The PDK used here is ASAP7 with modified .lib files: the timing, capacitance and power values were changed, while the .lef, .gds and wire RC files are unchanged. All results below are for the modified .lib, and differ from what the original PDK gives.

`src/rtl/iter_alu.sv`:
```
// iter_alu: multi-cycle execute unit on the consumer side of the ALUControl
// interface. Logic, arithmetic and compare ops finish in one cycle. Shifts
// move the operand one bit position per cycle, so the unit needs no barrel
// shifter.
//
// Handshakes (both sides): a transfer happens on a rising edge where valid
// and ready are both 1. Once valid is raised, the sender holds it and the
// payload stable until that edge. in_ready is high only in IDLE, so the unit
// holds at most one operation. out_valid is high only in DONE.
//
// Ports:
//   clk, rst_n   rising-edge clock, asynchronous active-low reset
//   in_valid     SrcA/SrcB/ALUControl are valid
//   in_ready     unit can accept a new operation (state == IDLE)
//   SrcA         operand A (the value that is shifted)
//   SrcB         operand B; SrcB[SW-1:0] is the shift amount
//   ALUControl   4-bit operation code
//   out_valid    ALUResult holds a finished result (state == DONE)
//   out_ready    consumer takes the result
//   ALUResult    registered result
//   Zero         ALUResult == 0
//   dbg_state_o  current FSM state, for observation only
module iter_alu #(
  parameter int WIDTH = 32
) (
  input  logic             clk,
  input  logic             rst_n,
  input  logic             in_valid,
  output logic             in_ready,
  input  logic [WIDTH-1:0] SrcA,
  input  logic [WIDTH-1:0] SrcB,
  input  logic [3:0]       ALUControl,
  output logic             out_valid,
  input  logic             out_ready,
  output logic [WIDTH-1:0] ALUResult,
  output logic             Zero,
  output logic [1:0]       dbg_state_o
);

  localparam int SW = $clog2(WIDTH);

  // ALUControl encodings (the `ALU_* codes of define.v)
  localparam logic [3:0] ALU_NONE             = 4'd0;
  localparam logic [3:0] ALU_ADD              = 4'd1;
  localparam logic [3:0] ALU_SUB              = 4'd2;
  localparam logic [3:0] ALU_XOR              = 4'd3;
  localparam logic [3:0] ALU_OR               = 4'd4;
  localparam logic [3:0] ALU_AND              = 4'd5;
  localparam logic [3:0] ALU_SHIFTL           = 4'd6;
  localparam logic [3:0] ALU_SHIFTR           = 4'd7;
  localparam logic [3:0] ALU_SHIFTR_ARITH     = 4'd8;
  localparam logic [3:0] ALU_LESS_THAN        = 4'd9;
  localparam logic [3:0] ALU_LESS_THAN_SIGNED = 4'd10;

  typedef enum logic [1:0] {
    S_IDLE  = 2'd0,
    S_SHIFT = 2'd1,
    S_DONE  = 2'd2
  } state_e;

  state_e           state_q, state_d;
  logic [WIDTH-1:0] acc_q, acc_d;
  logic [SW-1:0]    cnt_q, cnt_d;
  logic [3:0]       op_q, op_d;
  logic [WIDTH-1:0] res_q, res_d;

  logic [SW-1:0]    shamt;
  logic             is_shift;
  logic [WIDTH-1:0] single_res;
  logic [WIDTH-1:0] acc_shift;

  assign shamt    = SrcB[SW-1:0];
  assign is_shift = (ALUControl == ALU_SHIFTL) || (ALUControl == ALU_SHIFTR) ||
                    (ALUControl == ALU_SHIFTR_ARITH);

  // One-cycle ops, computed straight from the inputs sampled at accept
  always_comb begin
    single_res = '0;
    case (ALUControl)
      ALU_ADD:              single_res = SrcA + SrcB;
      ALU_SUB:              single_res = SrcA - SrcB;
      ALU_XOR:              single_res = SrcA ^ SrcB;
      ALU_OR:               single_res = SrcA | SrcB;
      ALU_AND:              single_res = SrcA & SrcB;
      ALU_LESS_THAN:        single_res = {{(WIDTH-1){1'b0}}, (SrcA < SrcB)};
      ALU_LESS_THAN_SIGNED: single_res = {{(WIDTH-1){1'b0}},
                                          ($signed(SrcA) < $signed(SrcB))};
      // a shift by zero completes here and returns SrcA unchanged
      ALU_SHIFTL, ALU_SHIFTR, ALU_SHIFTR_ARITH: single_res = SrcA;
      default:              single_res = '0;
    endcase
  end

  // One bit position of the iterative shift, chosen by the latched op
  always_comb begin
    acc_shift = acc_q;
    case (op_q)
      ALU_SHIFTL:       acc_shift = {acc_q[WIDTH-2:0], 1'b0};
      ALU_SHIFTR:       acc_shift = {1'b0, acc_q[WIDTH-1:1]};
      ALU_SHIFTR_ARITH: acc_shift = {acc_q[WIDTH-1], acc_q[WIDTH-1:1]};
      default:          acc_shift = acc_q;
    endcase
  end

  always_comb begin
    state_d = state_q;
    acc_d   = acc_q;
    cnt_d   = cnt_q;
    op_d    = op_q;
    res_d   = res_q;
    case (state_q)
      S_IDLE: begin
        if (in_valid) begin
          if (is_shift && (shamt != '0)) begin
            acc_d   = SrcA;
            cnt_d   = shamt;
            op_d    = ALUControl;
            state_d = S_SHIFT;
          end else begin
            res_d   = single_res;
            state_d = S_DONE;
          end
        end
      end
      S_SHIFT: begin
        acc_d = acc_shift;
        cnt_d = cnt_q - 1'b1;
        // cnt_q == 1 means this cycle applies the last bit position
        if (cnt_q == SW'(1)) begin
          res_d   = acc_shift;
          state_d = S_DONE;
        end
      end
      S_DONE: begin
        if (out_ready) state_d = S_IDLE;
      end
      default: state_d = S_IDLE;
    endcase
  end

  always_ff @(posedge clk or negedge rst_n) begin
    if (!rst_n) begin
      state_q <= S_IDLE;
      acc_q   <= '0;
      cnt_q   <= '0;
      op_q    <= ALU_NONE;
      res_q   <= '0;
    end else begin
      state_q <= state_d;
      acc_q   <= acc_d;
      cnt_q   <= cnt_d;
      op_q    <= op_d;
      res_q   <= res_d;
    end
  end

  assign in_ready    = (state_q == S_IDLE);
  assign out_valid   = (state_q == S_DONE);
  assign ALUResult   = res_q;
  assign Zero        = (res_q == '0);
  assign dbg_state_o = state_q;

endmodule

```
`config.mk`:
```
export PLATFORM = asap7
export DESIGN_NAME = iter_alu
export DESIGN_NICKNAME = d
export VERILOG_FILES = /design/src/rtl/iter_alu.sv
export SDC_FILE = /design/constraint.sdc
export NUM_CORES = 1
export LEC_CHECK = 0
export BUFFER_PORTS_ARGS = -buffer_cell BUFx2_ASAP7_75t_R
export CORE_MARGIN = 2.5
export CORE_UTILIZATION = 50
export CORNER = TC
export DETAILED_ROUTE_END_ITERATION = 6
export PLACE_DENSITY = 0.71
export SLEW_MARGIN = 20
export SYNTH_ARGS = -nofsm -noshare
export SYNTH_HDL_FRONTEND = slang
export SYNTH_SLANG_ARGS = --single-unit
export TC_NLDM_LIB_FILES = /design/modified/asap7sc7p5t_AO_RVT_TT_nldm_211120.lib /design/modified/asap7sc7p5t_INVBUF_RVT_TT_nldm_220122.lib /design/modified/asap7sc7p5t_OA_RVT_TT_nldm_211120.lib /design/modified/asap7sc7p5t_SIMPLE_RVT_TT_nldm_211120.lib /design/modified/asap7sc7p5t_SEQ_RVT_TT_nldm_220123.lib
```
`constraint.sdc`:
```
# times in ps, capacitances in fF
create_clock -name clk -period 970 [get_ports clk]
set_input_delay 145.5 -clock clk [delete_from_list [all_inputs] [get_ports clk]]
set_output_delay 145.5 -clock clk [all_outputs]
set_load 1 [all_outputs]
```
`asap7_excerpts/config.mk`:
```
# From asap7/config.mk (excerpt)
# The design's config.mk overrides what is set with ?=.
export DONT_USE_CELLS          = *x1p*_ASAP7* *xp*_ASAP7*
export DONT_USE_CELLS          += SDF* ICG*
export IO_PLACER_H             ?= M4
export IO_PLACER_V             ?= M5
export PLACE_DENSITY ?= 0.60
export MIN_ROUTING_LAYER       ?= M2
export MIN_CLK_ROUTING_LAYER   ?= M4
export MAX_ROUTING_LAYER       ?= M7
```
`asap7_excerpts/tech.lef`:
```
# From asap7/lef/asap7_tech_1x_201209.lef (excerpt)
LAYER M1
  TYPE ROUTING ;
  DIRECTION VERTICAL ;
  PITCH 0.036 ;
  WIDTH 0.018 ;
END M1
LAYER M2
  TYPE ROUTING ;
  DIRECTION HORIZONTAL ;
  WIDTH 0.018 ;
  PITCH 0.045 0.036 ;
END M2
LAYER M3
  TYPE ROUTING ;
  DIRECTION VERTICAL ;
  PITCH 0.036 ;
  WIDTH 0.018 ;
END M3
LAYER M4
  TYPE ROUTING ;
  DIRECTION HORIZONTAL ;
  PITCH 0.048 ;
  WIDTH 0.024 ;
END M4
LAYER M5
  TYPE ROUTING ;
  DIRECTION VERTICAL ;
  PITCH 0.048 ;
  WIDTH 0.024 ;
END M5
LAYER M6
  TYPE ROUTING ;
  DIRECTION HORIZONTAL ;
  PITCH 0.064 ;
  WIDTH 0.032 ;
END M6
LAYER M7
  TYPE ROUTING ;
  DIRECTION VERTICAL ;
  PITCH 0.064 ;
  WIDTH 0.032 ;
  TYPE ROUTING ;
  DIRECTION VERTICAL ;
END M7
# From asap7/lef/asap7sc7p5t_28_R_1x_220121a.lef (excerpt)
SITE asap7sc7p5t
  CLASS CORE ;
  SIZE 0.054 BY 0.270 ;
END asap7sc7p5t
```
`asap7_excerpts/setRC.tcl`:
```
# From asap7/setRC.tcl (excerpt)
# kohm/um and fF/um, for estimates until the routed wires are extracted.
set_layer_rc -layer M2 -resistance 4.62311E-02 -capacitance 1.84542E-01
set_layer_rc -layer M3 -resistance 3.63251E-02 -capacitance 1.53955E-01
set_layer_rc -layer M4 -resistance 2.03083E-02 -capacitance 1.89434E-01
set_layer_rc -layer M5 -resistance 1.93005E-02 -capacitance 1.71593E-01
set_layer_rc -layer M6 -resistance 1.18619E-02 -capacitance 1.76146E-01
set_layer_rc -layer M7 -resistance 1.25311E-02 -capacitance 1.47030E-01
set_wire_rc -signal -resistance 3.23151E-02 -capacitance 1.73323E-01
set_wire_rc -clock -resistance 5.13971E-02 -capacitance 1.44549E-01
```
`asap7_excerpts/modified/cells.lib`:
```
/* modified .lib: these are not the original PDK's values */
/* An excerpt, not the whole library; the values are the modified ones that the flow read. It holds,
   for a selection of cell families, the type with the most instances after synthesis of the first
   run. It also covers part of the worst setup path after synthesis of the first run. Delay tables
   are given for some arcs of that path, cut to the rows and columns near its slews and loads. Where
   several tables fit an arc's edges, the slowest sets its delay; tables that set no delay on this
   path are left out. The other tables are samples, cut to their first index points. Units and
   nominal conditions, the same in each file, are given once. Everything else is left out. */
/* /design/modified/asap7sc7p5t_AO_RVT_TT_nldm_211120.lib (modified) */
library (asap7sc7p5t_AO_RVT_TT_nldm_211120) {
  delay_model : table_lookup;
  capacitive_load_unit (1,ff);
  leakage_power_unit : "1pW";
  time_unit : "1ps";
  voltage_unit : "1V";
  input_threshold_pct_fall : 50;
  input_threshold_pct_rise : 50;
  nom_voltage : 0.7;
  output_threshold_pct_fall : 50;
  output_threshold_pct_rise : 50;
  slew_lower_threshold_pct_fall : 10;
  slew_lower_threshold_pct_rise : 10;
  slew_upper_threshold_pct_fall : 90;
  slew_upper_threshold_pct_rise : 90;
  lu_table_template (delay_template_7x7_x1) {
    variable_1 : input_net_transition;
    variable_2 : total_output_net_capacitance;
  }
  power_lut_template (power_template_7x7_x1) {
    variable_1 : input_transition_time;
    variable_2 : total_output_net_capacitance;
  }
  cell (AO21x1_ASAP7_75t_R) {
    area : 0.08748;
    leakage_power () {
      value : 165.013;
    }
    pin (Y) {
      direction : output;
      function : "(A1 * A2) + (B)";
      internal_power () {
        related_pin : "B";
        when : "(!A1 * !A2)";
        rise_power (power_template_7x7_x1) {
          index_1 ("5, 10");
          index_2 ("0.72, 1.44");
          values ( \
            "0.057611, 0.0599218", \
            "0.0552398, 0.0574201" \
          );
        }
      }
    }
    pin (A1) {
      direction : input;
      capacitance : 0.394778;
      rise_capacitance : 0.394778;
      fall_capacitance : 0.38871;
    }
    pin (A2) {
      direction : input;
      capacitance : 0.404714;
      rise_capacitance : 0.404714;
      fall_capacitance : 0.404423;
    }
    pin (B) {
      direction : input;
      capacitance : 0.405223;
      rise_capacitance : 0.400802;
      fall_capacitance : 0.405223;
    }
  }
  cell (AO221x1_ASAP7_75t_R) {
    area : 0.1458;
    pin (Y) {
      direction : output;
      function : "(A1 * A2) + (B1 * B2) + (C)";
      timing () {
        related_pin : "B2";
        timing_sense : positive_unate;
        timing_type : combinational;
        when : "(A1 * !A2 * B1 * !C)";
        cell_rise (delay_template_7x7_x1) {
          index_1 ("20, 40");
          index_2 ("0.72, 1.44, 2.88");
          values ( \
            "29.3948, 33.5729, 40.8216", \
            "33.7942, 38.0673, 45.3796" \
          );
        }
      }
    }
    pin (A1) {
      direction : input;
      capacitance : 0.335056;
      rise_capacitance : 0.330094;
      fall_capacitance : 0.335056;
    }
    pin (A2) {
      direction : input;
      capacitance : 0.3107;
      rise_capacitance : 0.309128;
      fall_capacitance : 0.3107;
    }
    pin (B1) {
      direction : input;
      capacitance : 0.367664;
      rise_capacitance : 0.367528;
      fall_capacitance : 0.367664;
    }
    pin (B2) {
      direction : input;
      capacitance : 0.344317;
      rise_capacitance : 0.344317;
      fall_capacitance : 0.340378;
    }
    pin (C) {
      direction : input;
      capacitance : 0.341977;
      rise_capacitance : 0.337429;
      fall_capacitance : 0.341977;
    }
  }
}
/* /design/modified/asap7sc7p5t_INVBUF_RVT_TT_nldm_220122.lib (modified) */
library (asap7sc7p5t_INVBUF_RVT_TT_nldm_211120) {
  lu_table_template (delay_template_7x7_x1) {
    variable_1 : input_net_transition;
    variable_2 : total_output_net_capacitance;
  }
  power_lut_template (power_template_7x7_x1) {
    variable_1 : input_transition_time;
    variable_2 : total_output_net_capacitance;
  }
  cell (BUFx2_ASAP7_75t_R) {
    area : 0.0729;
    leakage_power () {
      value : 133.697;
    }
    pin (Y) {
      direction : output;
      function : "A";
      timing () {
        related_pin : "A";
        timing_sense : positive_unate;
        timing_type : combinational;
        cell_fall (delay_template_7x7_x1) {
          index_1 ("5, 10, 20");
          index_2 ("2.88, 5.76, 11.52");
          values ( \
            "33.3524, 41.5098, 56.511", \
            "35.9983, 44.1566, 59.1585", \
            "41.5696, 49.624, 64.7841" \
          );
        }
      }
      internal_power () {
        related_pin : "A";
        rise_power (power_template_7x7_x1) {
          index_1 ("5, 10, 20");
          index_2 ("1.44, 2.88, 5.76");
          values ( \
            "0.161627, 0.169357, 0.176336", \
            "0.158238, 0.165325, 0.173229", \
            "0.151182, 0.155706, 0.160781" \
          );
        }
      }
    }
    pin (A) {
      direction : input;
      capacitance : 0.368653;
      rise_capacitance : 0.368653;
      fall_capacitance : 0.368619;
    }
  }
  cell (INVx1_ASAP7_75t_R) {
    area : 0.04374;
    leakage_power () {
      value : 82.3657;
    }
    pin (Y) {
      direction : output;
      function : "!A";
      timing () {
        related_pin : "A";
        timing_sense : negative_unate;
        timing_type : combinational;
        cell_rise (delay_template_7x7_x1) {
          index_1 ("5, 10");
          index_2 ("0.72, 1.44");
          values ( \
            "8.21951, 11.7111", \
            "10.3522, 13.8229" \
          );
        }
      }
    }
    pin (A) {
      direction : input;
      capacitance : 0.52074;
      rise_capacitance : 0.52074;
      fall_capacitance : 0.520503;
    }
  }
}
/* /design/modified/asap7sc7p5t_OA_RVT_TT_nldm_211120.lib (modified) */
library (asap7sc7p5t_OA_RVT_TT_nldm_211120) {
  lu_table_template (delay_template_7x7_x1) {
    variable_1 : input_net_transition;
    variable_2 : total_output_net_capacitance;
  }
  cell (OA21x2_ASAP7_75t_R) {
    area : 0.10206;
    leakage_power () {
      value : 238.281;
    }
    pin (Y) {
      direction : output;
      function : "(A1 * B) + (A2 * B)";
    }
    pin (A1) {
      direction : input;
      capacitance : 0.515856;
      rise_capacitance : 0.508845;
      fall_capacitance : 0.515856;
    }
    pin (A2) {
      direction : input;
      capacitance : 0.543949;
      rise_capacitance : 0.543049;
      fall_capacitance : 0.543949;
    }
    pin (B) {
      direction : input;
      capacitance : 0.532568;
      rise_capacitance : 0.532568;
      fall_capacitance : 0.525553;
    }
  }
  cell (OAI21x1_ASAP7_75t_R) {
    area : 0.11664;
    pin (Y) {
      direction : output;
      function : "(!A1 * !A2) + (!B)";
      timing () {
        related_pin : "A1";
        timing_sense : negative_unate;
        timing_type : combinational;
        cell_fall (delay_template_7x7_x1) {
          index_1 ("40, 80");
          index_2 ("0.72, 1.44");
          values ( \
            "16.0946, 19.9419", \
            "20.1567, 25.2705" \
          );
        }
      }
    }
    pin (A1) {
      direction : input;
      capacitance : 1.03453;
      rise_capacitance : 1.03453;
      fall_capacitance : 1.02026;
    }
    pin (A2) {
      direction : input;
      capacitance : 0.885822;
      rise_capacitance : 0.885822;
      fall_capacitance : 0.885752;
    }
    pin (B) {
      direction : input;
      capacitance : 1.16314;
      rise_capacitance : 1.16115;
      fall_capacitance : 1.16314;
    }
  }
}
/* /design/modified/asap7sc7p5t_SIMPLE_RVT_TT_nldm_211120.lib (modified) */
library (asap7sc7p5t_SIMPLE_RVT_TT_nldm_211120) {
  lu_table_template (delay_template_7x7_x1) {
    variable_1 : input_net_transition;
    variable_2 : total_output_net_capacitance;
  }
  cell (AND2x2_ASAP7_75t_R) {
    area : 0.08748;
    leakage_power () {
      value : 167.76;
    }
    pin (Y) {
      direction : output;
      function : "(A * B)";
    }
    pin (A) {
      direction : input;
      capacitance : 0.376994;
      rise_capacitance : 0.376994;
      fall_capacitance : 0.36668;
    }
    pin (B) {
      direction : input;
      capacitance : 0.410531;
      rise_capacitance : 0.410299;
      fall_capacitance : 0.410531;
    }
  }
  cell (AND4x1_ASAP7_75t_R) {
    area : 0.10206;
    pin (Y) {
      direction : output;
      function : "(A * B * C * D)";
      timing () {
        related_pin : "C";
        timing_sense : positive_unate;
        timing_type : combinational;
        cell_fall (delay_template_7x7_x1) {
          index_1 ("5, 10");
          index_2 ("0.72, 1.44, 2.88");
          values ( \
            "29.274, 34.3799, 43.7524", \
            "32.6968, 37.8575, 47.1536" \
          );
        }
      }
    }
    pin (A) {
      direction : input;
      capacitance : 0.463804;
      rise_capacitance : 0.462901;
      fall_capacitance : 0.463804;
    }
    pin (B) {
      direction : input;
      capacitance : 0.430966;
      rise_capacitance : 0.430966;
      fall_capacitance : 0.422112;
    }
    pin (C) {
      direction : input;
      capacitance : 0.428457;
      rise_capacitance : 0.428457;
      fall_capacitance : 0.41815;
    }
    pin (D) {
      direction : input;
      capacitance : 0.442868;
      rise_capacitance : 0.442868;
      fall_capacitance : 0.432746;
    }
  }
  cell (FAx1_ASAP7_75t_R) {
    area : 0.20412;
    pin (CON) {
      direction : output;
      function : "(!A * !B) + (!A * !CI) + (!B * !CI)";
      timing () {
        related_pin : "CI";
        timing_sense : negative_unate;
        timing_type : combinational;
        when : "(A * !B)";
        cell_fall (delay_template_7x7_x1) {
          index_1 ("10, 20, 40");
          index_2 ("0.72, 1.44");
          values ( \
            "15.6232, 19.8671", \
            "18.6964, 22.9671", \
            "24.1972, 29.3821" \
          );
        }
      }
    }
    pin (SN) {
      direction : output;
      function : "(A * B * !CI) + (A * !B * CI) + (!A * B * CI) + (!A * !B * !CI)";
    }
    pin (A) {
      direction : input;
      capacitance : 1.57119;
      rise_capacitance : 1.56803;
      fall_capacitance : 1.57119;
    }
    pin (B) {
      direction : input;
      capacitance : 1.71717;
      rise_capacitance : 1.71644;
      fall_capacitance : 1.71717;
    }
    pin (CI) {
      direction : input;
      capacitance : 1.28524;
      rise_capacitance : 1.28338;
      fall_capacitance : 1.28524;
    }
  }
  cell (MAJx2_ASAP7_75t_R) {
    area : 0.13122;
    leakage_power () {
      value : 324.458;
    }
    pin (Y) {
      direction : output;
      function : "(A * B) + (A * C) + (B * C)";
    }
    pin (A) {
      direction : input;
      capacitance : 0.513951;
      rise_capacitance : 0.513638;
      fall_capacitance : 0.513951;
    }
    pin (B) {
      direction : input;
      capacitance : 0.969831;
      rise_capacitance : 0.962142;
      fall_capacitance : 0.969831;
    }
    pin (C) {
      direction : input;
      capacitance : 0.824749;
      rise_capacitance : 0.824749;
      fall_capacitance : 0.824033;
    }
  }
  cell (NAND2x1_ASAP7_75t_R) {
    area : 0.08748;
    leakage_power () {
      value : 186.12;
    }
    pin (Y) {
      direction : output;
      function : "(!A) + (!B)";
      timing () {
        related_pin : "A";
        timing_sense : negative_unate;
        timing_type : combinational;
        cell_rise (delay_template_7x7_x1) {
          index_1 ("5, 10");
          index_2 ("0.72, 1.44");
          values ( \
            "11.6224, 14.9423", \
            "13.5436, 16.9725" \
          );
        }
      }
    }
    pin (A) {
      direction : input;
      capacitance : 0.851557;
      rise_capacitance : 0.851557;
      fall_capacitance : 0.820415;
    }
    pin (B) {
      direction : input;
      capacitance : 0.851685;
      rise_capacitance : 0.850405;
      fall_capacitance : 0.851685;
    }
  }
  cell (NOR2x1_ASAP7_75t_R) {
    area : 0.08748;
    leakage_power () {
      value : 141.148;
    }
    pin (Y) {
      direction : output;
      function : "(!A * !B)";
      timing () {
        related_pin : "B";
        timing_sense : negative_unate;
        timing_type : combinational;
        cell_rise (delay_template_7x7_x1) {
          index_1 ("10, 20, 40");
          index_2 ("2.88, 5.76");
          values ( \
            "31.2331, 50.3333", \
            "36.7591, 55.9244", \
            "47.363, 67.0604" \
          );
        }
      }
    }
    pin (A) {
      direction : input;
      capacitance : 1.05143;
      rise_capacitance : 1.01193;
      fall_capacitance : 1.05143;
    }
    pin (B) {
      direction : input;
      capacitance : 1.06804;
      rise_capacitance : 1.06804;
      fall_capacitance : 1.06545;
    }
  }
  cell (OR3x1_ASAP7_75t_R) {
    area : 0.08748;
    leakage_power () {
      value : 112.617;
    }
    pin (Y) {
      direction : output;
      function : "(A) + (B) + (C)";
      timing () {
        related_pin : "A";
        timing_sense : positive_unate;
        timing_type : combinational;
        cell_rise (delay_template_7x7_x1) {
          index_1 ("5, 10, 20");
          index_2 ("0.72, 1.44, 2.88");
          values ( \
            "18.7596, 23.0746, 31.2748", \
            "21.1224, 25.4292, 33.6423", \
            "25.1761, 29.4934, 37.7155" \
          );
        }
      }
    }
    pin (A) {
      direction : input;
      capacitance : 0.479122;
      rise_capacitance : 0.479122;
      fall_capacitance : 0.477424;
    }
    pin (B) {
      direction : input;
      capacitance : 0.44798;
      rise_capacitance : 0.438812;
      fall_capacitance : 0.44798;
    }
    pin (C) {
      direction : input;
      capacitance : 0.448212;
      rise_capacitance : 0.438188;
      fall_capacitance : 0.448212;
    }
  }
  cell (TIEHIx1_ASAP7_75t_R) {
    area : 0.04374;
    leakage_power () {
      value : 1.63968;
    }
    pin (H) {
      direction : output;
      function : "1";
    }
  }
  cell (XOR2x2_ASAP7_75t_R) {
    area : 0.16038;
    leakage_power () {
      value : 404.409;
    }
    pin (Y) {
      direction : output;
      function : "(A * !B) + (!A * B)";
      timing () {
        related_pin : "B";
        timing_sense : negative_unate;
        timing_type : combinational;
        when : "A";
        cell_rise (delay_template_7x7_x1) {
          index_1 ("10, 20, 40");
          index_2 ("1.44, 2.88, 5.76");
          values ( \
            "47.6421, 52.911, 61.932", \
            "52.4578, 57.726, 66.7738", \
            "60.6258, 65.9855, 75.0275" \
          );
        }
      }
    }
    pin (A) {
      direction : input;
      capacitance : 0.745878;
      rise_capacitance : 0.679709;
      fall_capacitance : 0.745878;
    }
    pin (B) {
      direction : input;
      capacitance : 0.787345;
      rise_capacitance : 0.787345;
      fall_capacitance : 0.781113;
    }
  }
}
/* /design/modified/asap7sc7p5t_SEQ_RVT_TT_nldm_220123.lib (modified) */
library (asap7sc7p5t_SEQ_RVT_TT_nldm_220123) {
  lu_table_template (delay_template_7x7) {
    variable_1 : input_net_transition;
    variable_2 : total_output_net_capacitance;
  }
  power_lut_template (passive_power_template_7x1) {
    variable_1 : input_transition_time;
  }
  cell (DFFASRHQNx1_ASAP7_75t_R) {
    area : 0.37908;
    leakage_power () {
      value : 438.604;
    }
    pin (QN) {
      direction : output;
      function : "IQN";
      timing () {
        related_pin : "CLK";
        timing_sense : non_unate;
        timing_type : rising_edge;
        cell_rise (delay_template_7x7) {
          index_1 ("5, 10, 20");
          index_2 ("0.72, 1.44");
          values ( \
            "97.4434, 107.298", \
            "100.72, 110.572", \
            "107.096, 116.98" \
          );
        }
      }
    }
    pin (CLK) {
      direction : input;
      capacitance : 0.356432;
      rise_capacitance : 0.356432;
      fall_capacitance : 0.355044;
      internal_power () {
        when : "(!D * !RESETN * !SETN * !QN)";
        rise_power (passive_power_template_7x1) {
          index_1 ("5, 10");
          values ( \
            "0.259004, 0.256185" \
          );
        }
      }
    }
    pin (D) {
      direction : input;
      capacitance : 0.432493;
      rise_capacitance : 0.432493;
      fall_capacitance : 0.430241;
    }
    pin (RESETN) {
      direction : input;
      capacitance : 0.569638;
      rise_capacitance : 0.569638;
      fall_capacitance : 0.567739;
    }
    pin (SETN) {
      direction : input;
      capacitance : 0.831176;
      rise_capacitance : 0.829475;
      fall_capacitance : 0.831176;
    }
    ff (IQN,IQNN) {
      clear : "!SETN";
      clocked_on : "CLK";
      next_state : "!D";
      preset : "!RESETN";
    }
  }
}
```
(results with the modified .lib)
==> Word-level counts from Yosys, hierarchy flattened <==
Index checks and enable logic that the tools add are counted.
{ "op_classes": {"add_sub_neg": 3, "magnitude_cmp": 2, "n_eq_ne": 21, "n_mux": 17, "bitwise": 3, "n_reduce_logical": 12} }
{ "op_table": {"columns": ["cell", "n"], "rows": [
  ["32-bit case mux with 8 select lines", 1],
  ["32-bit two-way mux", 5],
  ["32-bit case mux with 2 select lines", 2],
  ["32-bit case mux with 3 select lines", 1],
  ["32-bit less-than comparator", 2],
  ["32-bit adder", 1],
  ["32-bit bitwise AND", 1],
  ["32-bit logical NOT", 1],
  ["32-bit bitwise OR", 1],
  ["32-bit subtractor", 1],
  ["32-bit XOR", 1],
  ["4-bit by 3-bit == test with 1-bit output, second input constant", 6],
  ["4-bit == test, second input constant", 4],
  ["5-bit two-way mux", 2],
  ["5-bit case mux with 2 select lines", 1],
  ["3-bit AND reduction", 3],
  ["4-bit by 2-bit == test with 1-bit output, second input constant", 2],
  ["2-bit two-way mux", 4],
  ["2-bit != test, second input constant", 3],
  ["2-bit case mux with 3 select lines", 1],
  ["5-bit by 1-bit == test with 1-bit output, second input constant", 1],
  ["5-bit nonzero test", 1],
  ["5-bit by 1-bit subtractor with 5-bit output, second input constant", 1],
  ["4-bit by 1-bit == test with 1-bit output, second input constant", 1],
  ["other kinds (9)", 11]
]} }
{ "totals": {"reg_bits": 75, "in_bits": 72, "output_inout_bits": 37, "wordCells": 63} }

==> Longest topological paths before layout <==
Gate-level depths: netlist of the first run.
{ "logic_depth": {"ltp_word": 7, "depth_mapped": 17, "mapped_depth_nobuf": 16} }

==> Worst setup path after synthesis of the first run <==
No wires, ideal clock.
{ "synth_timing": {"path_kind": "input to register", "startpoint": "input SrcB[4]", "endpoint": "register res_q[31], in the netlist ALUResult[31]", "setup_ps": 49.3, "arrival_ps": 707.1, "required_ps": 920.7, "slack_ps": 213.6, "path_stages": 17, "path_buffers": 1, "path_cell_list": "BUFx2 XOR2x2 AOI211x1 OA31x2 OA211x2 OA211x2 OA211x2 NOR2x1 OAI21x1 AND3x1 OAI22x1 FAx1 AO221x1 AOI21x1 AO21x1 AND4x1 AOI22x1"} }
{ "synth_via": {"elab_chain_cells": 5, "word_cells_on_any_way": 10, "cone_classes": "add/sub (2); eq/ne (1); mux (4); reduce/logical (3)"} }
{ "synth_lines": {"columns": ["element", "line_no", "text"], "rows": [
  ["from (decl)", "31", "input logic [WIDTH-1:0] SrcB,"],
  ["32-bit subtractor or 32-bit adder (tied branches)", "81, 80", null],
  ["32-bit case mux with 8 select lines", "79", "case (ALUControl)"],
  ["32-bit two-way mux", "114", "if (is_shift && (shamt != '0)) begin"],
  ["32-bit two-way mux", "113", "if (in_valid) begin"],
  ["32-bit case mux with 2 select lines", "111", "case (state_q)"],
  ["to (signal assigned)", "153", "res_q <= res_d;"],
  ["to (decl)", "65", "logic [WIDTH-1:0] res_q, res_d;"]
]} }
Parallel ways exist; a longest one is shown, timed or not. The select of a mux whose other input is x is not followed.
A chain may end at the register's enable or synchronous reset.

==> Worst setup path after layout of the first run <==
Ends and elaborated chain as after synthesis.

==> Use of the excerpt's cells after synthesis of the first run <==
{ "synth_cell_usage": {"columns": ["cell", "n", "area_um2"], "rows": [
  ["AO21x1", 174, 15.222],
  ["BUFx2", 145, 10.570],
  ["INVx1", 131, 5.730],
  ["OA21x2", 88, 8.981],
  ["AND2x2", 87, 7.611],
  ["NOR2x1", 82, 7.173],
  ["DFFASRHQNx1", 75, 28.431],
  ["NAND2x1", 64, 5.599],
  ["MAJx2", 61, 8.004],
  ["OR3x1", 55, 4.811],
  ["AO221x1", 33, 4.811],
  ["OAI21x1", 30, 3.499],
  ["XOR2x2", 28, 4.491],
  ["AND4x1", 16, 1.633],
  ["FAx1", 3, 0.612],
  ["TIEHIx1", 1, 0.044],
  ["types not in the excerpt (26)", 325, 41.582],
  ["all cells", 1398, 158.805]
]} }

==> Cell delays on the worst setup path before layout of the first run <==
No wires, ideal clock.
{ "synth_launch": {"path_kind": "input to register", "input_arrival_ps": 145.5} }
{ "synth_path_arcs": {"columns": ["cell", "arc", "edge_in_out", "input_transition_ps", "fanout", "output_load_fF", "arc_delay_ps"], "rows": [
  ["BUFx2", "A to Y", "fall to fall", 0.0, 10, 6.11, 39.8],
  ["XOR2x2", "B to Y", "fall to rise", 38.4, 6, 2.82, 65.1],
  ["AOI211x1", "C to Y", "rise to fall", 26.5, 1, 0.46, 13.6],
  ["OA31x2", "B1 to Y", "fall to fall", 28.5, 3, 1.34, 43.1],
  ["OA211x2", "A1 to Y", "fall to fall", 16.4, 2, 0.90, 40.8],
  ["OA211x2", "A2 to Y", "fall to fall", 17.0, 3, 1.29, 42.8],
  ["OA211x2", "A2 to Y", "fall to fall", 18.7, 2, 1.95, 45.7],
  ["NOR2x1", "B to Y", "fall to rise", 21.5, 5, 3.36, 40.7],
  ["OAI21x1", "A1 to Y", "rise to fall", 59.1, 2, 0.80, 18.5],
  ["AND3x1", "A to Y", "fall to fall", 20.7, 1, 1.03, 38.3],
  ["OAI22x1", "B2 to Y", "fall to rise", 20.2, 1, 1.28, 23.8],
  ["FAx1", "CI to CON", "rise to fall", 31.4, 1, 0.52, 20.5],
  ["FAx1", "CON to SN", "fall to rise", 24.5, 1, 0.34, 15.1],
  ["AO221x1", "B2 to Y", "rise to rise", 28.2, 1, 0.81, 31.7],
  ["AOI21x1", "B to Y", "rise to fall", 16.1, 1, 0.41, 9.7],
  ["AO21x1", "B to Y", "fall to fall", 10.6, 1, 0.42, 23.5],
  ["AND4x1", "C to Y", "fall to fall", 9.5, 1, 0.80, 32.9],
  ["AOI22x1", "B2 to Y", "fall to rise", 18.1, 1, 0.43, 15.9]
]} }
{ "synth_path_end": {"arrival_ps": 707.1, "required_ps": 920.7, "slack_ps": 213.6} }

(results with the modified .lib)
==> results of run 1 <==
==> state kept, by name (all words and copies together), names as in the netlist <==
name and cells:
ALUResult 32, acc_q 32, dbg_state_o 2, op_q 4, cnt_q 5
==> power by group through the flow <==
stage          logic, uW  registers, uW  clock network (uW)
2_1_floorplan        268            176                   0
3_3_place_gp         295            186                   0
3_5_place_dp         300            186                   0
4_1_cts              301            183                47.0
5_1_grt              320            186                49.5
6_report             303            184                47.2
==> how the worst max path moves through the flow <==
stage,from,to,slack [ps]
after floorplan,SrcB[4],ALUResult[31],214
after global placement,SrcB[2],ALUResult[31],175
after detailed placement,SrcB[4],ALUResult[31],165
after CTS,SrcB[4],ALUResult[31],276
after global routing,SrcB[4],ALUResult[31],261
final,SrcB[4],ALUResult[31],268
==> worst reg2reg max path, stage by stage (launching register included) <==
cell and delay, ps:
DFFASRHQNx1 146, NOR3x1 70, NAND2x1 129, OA222x2 78, NOR2x1 30, OR3x1 51
AO221x1 38, OA211x2 46
==> cells in the final DEF (no fill, tap or decap), types with 18 or more instances in the layout <==
| cell type | n |
|---|---|
| AO21x1 | 174 |
| INVx1 | 131 |
| BUFx2 | 108 |
| OA21x2 | 88 |
| AND2x2 | 87 |
| NOR2x1 | 82 |
| DFFASRHQNx1 | 75 |
| TIEHIx1 | 75 |
| NAND2x1 | 64 |
| MAJx2 | 61 |
| OR3x1 | 55 |
| AOI21x1 | 50 |
| OA211x2 | 47 |
| AO221x1 | 33 |
| OR2x2 | 32 |
| OAI21x1 | 30 |
| XOR2x2 | 28 |
| AND3x1 | 27 |
| XNOR2x2 | 26 |
| OA222x2 | 20 |
| BUFx6f | 18 |
==> cell families after synthesis <==
| logic type | count (synthesis) | share of synthesized area [%] |
|---|---|---|
| AO/OA/AOI/OAI | 519 | 37.54 |
| AND/OR/NAND/NOR | 385 | 21.71 |
| buffers and inverters | 297 | 11.60 |
| flip-flops | 75 | 17.90 |
| adder cells (fa/ha/maj) | 64 | 5.426 |
| XOR/XNOR | 57 | 5.784 |
| other | 1 | 0.02754 |
==> area by class of cell <==
| class | count | area (um2) |
|---|---|---|
| multi-input combinational | 1025 | 111.9 |
| clock buffer | 11 | 1.108 |
| tap | 130 | 3.791 |
| fill | 1756 | 146.4 |
| sequential | 75 | 28.43 |
| inverter | 131 | 5.730 |
| timing repair buffer | 127 | 10.77 |
| clock inverter | 5 | 0.3353 |
| tie | 75 | 3.281 |
==> per-stage QoR <==
| stage | setup WS, ps | instance area (um2) | hold WS, ps |
|---|---|---|---|
| after floorplan | 213.6 | 162.0 | 99.51 |
| after global placement | 174.6 | 163.2 | 109.6 |
| after detailed placement | 165.1 | 163.5 | 113.7 |
| after CTS | 276.5 | 164.9 | 52.36 |
| after global routing | 261.4 | 165.4 | 48.63 |
| final | 267.9 | 165.4 | 47.55 |
==> per-layer routing <==
| metal | share of wire (%) | vias to the layer above |
|---|---|---|
| M3 | 47 | 1107 |
| M6 | 0 | 0 |
| M1 | - | 4926 |
| M4 | 16 | 97 |
| M7 | 0 | - |
| M5 | 2.5 | 2 |
| M2 | 35 | 7477 |
==> reports/metrics.cfg, run 1 <==
[sta]
hold_viol = 0
max_freq_mhz = 1424
slew_violations = 0
slew_headroom_pct = 25.51
final-setup-viol-count = 0
worst_pin_slew_ps = 238.4
setup_tns_ps = 0
period_minus_slack_ps = 702.1
rsz0062_at_grt = no
period_share_pct = 72.38
fin_skew_ps = 8.033

[critical_path]
crit_chain = BUFx2, XOR2x2, AOI211x1, OA31x2, OA211x2, OA211x2, OA211x2, NOR2x1, OAI21x1, AND3x1, OAI22x1, FAx1, AO221x1, AOI21x1, AO21x1, AND4x1, AOI22x1
path_class = input pin to register
r2r-end = ALUResult[30]
critical_path_depth = 17
regToRegStartpoint = op_q[2]
crit_fanout = 10
ff2ff_setup_slack_ps = 374
worst-path-buf-inv = 1
critical_path.startpoint_type = input pin
critical_path.most_common_cell = OA211x2
reg2regPathDepth = 7
cp.arrival_ps = 793
critPathTopFamily = compound AO/OA/AOI/OAI gates
slowest_stage = XOR2x2
cp.required_ps = 1061
max_stage_delay_ps = 71
setup.worst_path.end_class = register

[global_route]
grt_pass1_vias = 11570
grt.m2_usage_pct = 22.45
grt_max_degree = 76
grt_pass1_wl_um = 6541
m4_usage_pct = 3.870
grt_util_all_layers_pct = 9.722
grt_overflow_total = 0
grt_use_m3_pct = 18.87
global_route.peak_usage_layer = M2

[logic_synthesis]
synthCells = 1398
synth_top_area_share_pct = 17.90
syn_area_per_cell_um2 = 0.1136
ys_warn_count = 1
synth_common_cells = AO21x1 (174), BUFx2 (145), INVx1 (131), OA21x2 (88), AND2x2 (87)
synth_flop_cell = DFFASRHQNx1
async_flop_share_pct = 100.0
synth.most_common_cell = AO21x1
synth-seq-cells = 75
ys_seq_area_share_pct = 17.90
yosysTopAreaCell = DFFASRHQNx1
synthDistinctLibCells = 42
ys_top_cells_by_area = DFFASRHQNx1 (18%), AO21x1 (9.6%), BUFx2 (6.7%), OA21x2 (5.7%), MAJx2 (5.0%)
synthesis.area_um2 = 158.8

[floorplan]
die_w_um = 22.82
die_area_um2 = 520.8
die_h_um = 22.82
core_um2 = 311.8
ioPinCount = 109
num_rows = 65
start_util_pct = 50.93

[routing]
drt-pass1-iter-count = 4
m3RoutedLength_um = 2091
m4RoutedLength_um = 695
wl_um = 4473
drc_errors = 0
viasPerCell = 8.619
drtAntennaViolNets = 0
wl_per_cell_um = 2.833
drtIter0Drc = 343
m2_length_um = 1570
dr_total_vias = 13610

[cts]
postCtsSetupBuffers = 0
numCtsBuffers = 9
clk_pin_slew_worst_paths_ps = 33
cts_resized = 0
cts_num_sinks = 75
htreeDepth = 3
cts_buffer_depth = 2
cts_hold_buf = 0
cts-root-buf = BUFx4
clk_latency_ps = 101
cts_tree = done

[finish]
layout.nets = 1519
stdcell_count = 1579
n_antenna_cell = 0
drive_above_1_share_pct = 39.20
area_growth_pct = 4.123
post-route-util_pct = 53.03

[pwr]
peakVddDrop_v = 0.0009511
p_clk_share_pct = 8.8
p_sw_share_pct = 45.24
power.density_nw_per_um2 = 3233
p_int_uw = 292.6
p_leak_uw = 0.1649
comb_power_share_pct = 56.8
total_power_uw = 534.5
p_switching_uw = 241.8
p_seq_share_pct = 34.4

[worst_hold_path]
hold_path.class = input pin to async pin

[run_status]
status = completed

[job]
drv_cap = 0

[placement]
io_buffers = 108
finalWeightedCongestion = 0.6293
place_hpwl_um = 3517
placed_cells = 1561

Note: power is estimated with default switching activity, not from simulation.
==> run 2: changes to the inputs <==
==> constraint.sdc (replaced) <==
# times in ps, capacitances in fF
create_clock -name clk -period 700 [get_ports clk]
set_input_delay 105 -clock clk [delete_from_list [all_inputs] [get_ports clk]]
set_output_delay 105 -clock clk [all_outputs]
set_load 1 [all_outputs]
(results with the modified .lib)
==> reports/metrics.cfg, run 2 (synthesis gave the netlist of run 1 again) <==
[floorplan]
start_util_pct = 50.93  ; unchanged
die_h_um = 22.82  ; unchanged
die_area_um2 = 520.8  ; unchanged
core_um2 = 311.8  ; unchanged
num_rows = 65  ; unchanged
ioPinCount = 109  ; unchanged
die_w_um = 22.82  ; unchanged

[finish]
layout.nets = 1568  ; +3.2%
final_cell_mix = AO21x1 (174), INVx1 (131), BUFx2 (107), OA21x2 (88), AND2x2 (86)
stdcell_count = 1628  ; +3.1%
n_antenna_cell = 0  ; unchanged
area_growth_pct = 8.888
drive_above_1_share_pct = 41.26  ; +2.1 points
final_common_cell = AO21x1
fillers = 1769  ; +0.74%

[routing]
wl_um = 4464  ; -0.20%
drc_errors = 0  ; unchanged
drtIter0Drc = 533  ; +55%
dr_total_vias = 13720  ; +0.85%
viasPerCell = 8.430  ; -2.2%
m3RoutedLength_um = 2025  ; -3.2%
drt-pass1-iter-count = 6  ; +2
m4RoutedLength_um = 729  ; +4.9%
drtAntennaViolNets = 0  ; unchanged
wl_per_cell_um = 2.742  ; -3.2%
m2_length_um = 1586  ; +1.0%

[global_route]
grt_util_all_layers_pct = 9.885  ; +0.16 points
grt_pass1_wl_um = 6700  ; +2.4%
grt_max_degree = 76  ; unchanged
grt_overflow_total = 0  ; unchanged
grt_pass1_vias = 11820  ; +2.2%

[sta]
slew_headroom_pct = 28.89  ; +3.4 points
setup_tns_ps = 0  ; unchanged
holdWs_ps = 11.61  ; -35.94 ps
hold_viol = 0  ; unchanged
rsz0062_at_grt = no
fin_skew_ps = 6.000  ; -2.033 ps
slew_violations = 0  ; unchanged
worst_slack_ps = 76.39  ; -191.5 ps
period_minus_slack_ps = 623.6
final-setup-viol-count = 0  ; unchanged
max_freq_mhz = 1604
worst_pin_slew_ps = 227.5  ; -10.84 ps
period_share_pct = 89.09

[placement]
io_buffers = 108  ; unchanged
finalWeightedCongestion = 0.6183  ; -1.7%
placed_cells = 1612  ; +3.3%
post-place-ws_ps = 6.813  ; -158.3 ps
place_hpwl_um = 3599  ; +2.3%

[critical_path]
crit_fanout = 3  ; -7
cp.arrival_ps = 519  ; -274 ps
cp.required_ps = 595  ; -466 ps
setup.worst_path.end_class = output port
critical_path.startpoint_type = register
path_class = register to output port
crit_start = ALUResult[31]
regToRegStartpoint = op_q[1]

[cts]
clk_latency_ps = 102  ; about the same
postCtsSetupBuffers = 0  ; unchanged
cts_num_sinks = 75  ; unchanged
cts_resized = 0  ; unchanged
cts_hold_buf = 0  ; unchanged
numCtsBuffers = 9  ; unchanged
htreeDepth = 3  ; unchanged
cts_tree = done
cts_buffer_depth = 2  ; unchanged
clk_pin_slew_worst_paths_ps = 37  ; +4 ps
cts-root-buf = BUFx4

[worst_hold_path]
hold_path.class = input pin to async pin

[pwr]
power.density_nw_per_um2 = 4416  ; +37%
p_leak_uw = 0.1755  ; +6.4%
peakVddDrop_v = 0.001523  ; +60%

[job]
drv_cap = 0  ; unchanged

[run_status]
status = completed

run 2: cell type report:
cell class	instances	area, um2	share of cell area (%)
multi-input combinational	1025	112.0	64.78
sequential	75	28.43	16.44
inverter	131	5.730	3.314
clock inverter	6	0.5103	0.2951
clock buffer	10	1.356	0.7841
timing repair buffer	176	17.80	10.30
tie	75	3.281	1.897
tap	130	3.791	2.192
run 2: through the flow:
step                utilization, %  cell area (um2)  total power (uW)
finish                       55.46            172.9             763.6
detailed placement           54.86            171.1             686.3
CTS                          55.46            172.9             761.5
floorplan                        -            162.2             615.2
global placement             54.86            171.1             681.4
global route                 55.46            172.9             796.8
run 2: critical path: stages (launching register included):
cell,delay [ps]
DFFASRHQNx1,145
AND4x1,71
AND5x1,95
AND4x1,70
BUFx2,35
run 2: power by group:
group / internal, uW / switching [uW] / leakage, uW
clock network: 36.8 / 42.3 / 0.00270
registers: 198 / 55.1 / 0.0194
logic: 191 / 240 / 0.153
run 2: path summary, 6_finish.rpt:
| check | end | slack (ps) | cells past startpoint |
|---|---|---|---|
| hold reg to reg | ALUResult[10] | 108 | 1 |
| min in group clk | dbg_state_o[1] | 17 | 3 |
| setup / recovery | Zero | 76 | 4 |
| hold / removal | acc_q[18] | 12 | 2 |
| setup reg to reg | ALUResult[29] | 108 | 7 |
| max in group asynchronous | dbg_state_o[1] | 634 | 2 |
run 2: metal layers:
layer	global-route usage [%]	part of all wire, %	up-vias
M4	3.394	16	100
M6	0	0	0
M1	-	-	5022
M7	0	0	-
M5	2.069	2.8	0
M3	18.51	45	1176
M2	24.04	36	7426
==> run 3: changes to the inputs <==
==> constraint.sdc (replaced) <==
# times in ps, capacitances in fF
create_clock -name clk -period 700 [get_ports clk]
set_input_delay 140 -clock clk [delete_from_list [all_inputs] [get_ports clk]]
set_output_delay 140 -clock clk [all_outputs]
set_load 1 [all_outputs]
(results with the modified .lib)
==> reports/metrics.cfg, run 3 (synthesis gave the netlist of run 1 again) <==
[run_status]
status = completed

[cts]
clk_latency_ps = 98  ; -4 ps
clk_pin_slew_worst_paths_ps = 34  ; -3 ps
cts-root-buf = BUFx4
cts_resized = 0  ; unchanged
numCtsBuffers = 9  ; unchanged
cts_tree = done
cts_num_sinks = 75  ; unchanged
cts_hold_buf = 0  ; unchanged
htreeDepth = 3  ; unchanged
cts_buffer_depth = 2  ; unchanged
postCtsSetupBuffers = 0  ; unchanged

[sta]
fin_skew_ps = 7.404  ; +1.404 ps
period_share_pct = 93.14  ; +4.1 points
slew_violations = 0  ; unchanged
period_minus_slack_ps = 652.0  ; +28.36 ps
rsz0062_at_grt = no
slew_headroom_pct = 32.08  ; +3.2 points
hold_viol = 0  ; unchanged
final-setup-viol-count = 0  ; unchanged
max_freq_mhz = 1534  ; -4.3%
worst_pin_slew_ps = 217.3  ; -10.21 ps
setup_tns_ps = 0  ; unchanged

[critical_path]
slowest_stage = DFFASRHQNx1
crit_fanout = 3  ; unchanged
worst-path-buf-inv = 1  ; unchanged
path_class = register to output port
endpoint = Zero
crit_chain = AND4x1, AND5x1, AND4x1, BUFx2
reg2regPathDepth = 7  ; unchanged
crit_start = ALUResult[31]
critical_path.most_common_cell = AND4x1
critPathTopFamily = simple AND/OR/NAND/NOR gates
regToRegStartpoint = op_q[1]
cp.arrival_ps = 512  ; -7 ps
critical_path_depth = 4  ; unchanged
max_stage_delay_ps = 145  ; about the same
critical_path.startpoint_type = register
ff2ff_setup_slack_ps = 102  ; -6 ps
cp.required_ps = 560  ; -35 ps
setup.worst_path.end_class = output port
r2r-end = ALUResult[30]

[placement]
finalWeightedCongestion = 0.6177  ; about the same
place_hpwl_um = 3655  ; +1.5%
placed_cells = 1634  ; +1.4%
io_buffers = 108  ; unchanged

[global_route]
grt_pass1_wl_um = 6666  ; -0.51%
global_route.peak_usage_layer = M2
grt.m2_usage_pct = 23.91  ; -0.14 points
grt_overflow_total = 0  ; unchanged
grt_util_all_layers_pct = 9.850  ; -0.035 points
grt_pass1_vias = 11920  ; +0.86%
grt_max_degree = 76  ; unchanged
m4_usage_pct = 2.866  ; -0.53 points
grt_use_m3_pct = 18.90  ; +0.39 points

[pwr]
peakVddDrop_v = 0.001432  ; -6.0%
comb_power_share_pct = 55.9  ; -0.5 points
p_seq_share_pct = 32.4  ; -0.8 points
p_switching_uw = 336.4  ; -0.34%
power.density_nw_per_um2 = 4446  ; +0.69%
p_sw_share_pct = 42.86  ; -1.3 points
p_int_uw = 448.3  ; +5.3%
p_leak_uw = 0.1807  ; +3.0%
p_clk_share_pct = 11.8  ; +1.4 points

[routing]
viasPerCell = 8.342  ; -1.0%
dr_total_vias = 13760  ; +0.29%
drtAntennaViolNets = 0  ; unchanged
wl_per_cell_um = 2.710  ; -1.2%
drtIter0Drc = 457  ; -14%
drt-pass1-iter-count = 6  ; unchanged
drc_errors = 0  ; unchanged
wl_um = 4471  ; +0.16%

[finish]
final_cell_mix = AO21x1 (174), INVx1 (131), BUFx2 (107), BUFx6f (90), OA21x2 (88)
final_common_cell = AO21x1
drive_above_1_share_pct = 42.11  ; +0.85 points
stdcell_count = 1650  ; +1.4%
area_growth_pct = 11.16
n_antenna_cell = 0  ; unchanged
layout.nets = 1590  ; +1.4%

[floorplan]
ioPinCount = 109  ; unchanged
die_area_um2 = 520.8  ; unchanged
start_util_pct = 50.93  ; unchanged
core_um2 = 311.8  ; unchanged
num_rows = 65  ; unchanged
die_h_um = 22.82  ; unchanged
die_w_um = 22.82  ; unchanged

[job]
drv_cap = 0  ; unchanged

[worst_hold_path]
hold_path.class = input pin to async pin

## run 3: worst min-delay path by stage
stage                               end  slack (ps)
final                         acc_q[24]          47
after global routing          acc_q[24]          47
after detailed placement  ALUResult[10]         109
after floorplan           ALUResult[31]         100
after CTS                     acc_q[24]          51
after global placement    ALUResult[10]         109
## run 3: metal layers
layer	vias to the layer above	wire [um]	share of wire (%)
M4	92	664	15
M6	0	5	0.11
M1	5065	-	-
M7	-	0	0
M5	2	118	2.6
M2	7528	1629	36
M3	1077	2053	46
## run 3: power by group through the flow
| stage | Clock [uW] | Combinational, uW | Sequential (uW) |
|---|---|---|---|
| 5_1_grt | 96.1 | 464 | 258 |
| 3_3_place_gp | 0 | 433 | 256 |
| 2_1_floorplan | 0 | 372 | 244 |
| 4_1_cts | 92.2 | 438 | 253 |
| 6_report | 92.3 | 439 | 254 |
| 3_5_place_dp | 0 | 437 | 257 |
## run 3: final cells by class
cell class	count	area, um2
tie cells	75	3.281
flip-flops and latches	75	28.43
multi-input cells	1025	112.0
clock inverters	3	0.2479
clock buffers	13	2.027
well taps	130	3.791
repair buffers	198	21.01
fillers	1726	135.3
inverters	131	5.730
## run 3: worst register-to-register path, delay by kind of cell, from the launching register on
family             cells  stage delay (ps)
DFF                    1              149
and+or+nand+nor        4              287
AOI/OAI and AO/OA      3              156
## run 3: metrics by stage
| step | instance area [um2] | utilization [%] | worst slack, ps | total power [uW] | hold WS [ps] |
|---|---|---|---|---|---|
| final | 176.5 | 56.62 | 48.03 | 784.9 | 47.42 |
| after global routing | 176.5 | 56.62 | 28.47 | 817.8 | 47.24 |
| after CTS | 176.5 | 56.62 | 40.50 | 782.8 | 51.10 |
| after detailed placement | 174.3 | 55.89 | -37.90 | 693.9 | 109.2 |
| after global placement | 174.3 | 55.89 | -31.76 | 688.5 | 108.7 |
| after floorplan | 163.0 | - | -14.59 | 616.6 | 99.62 |
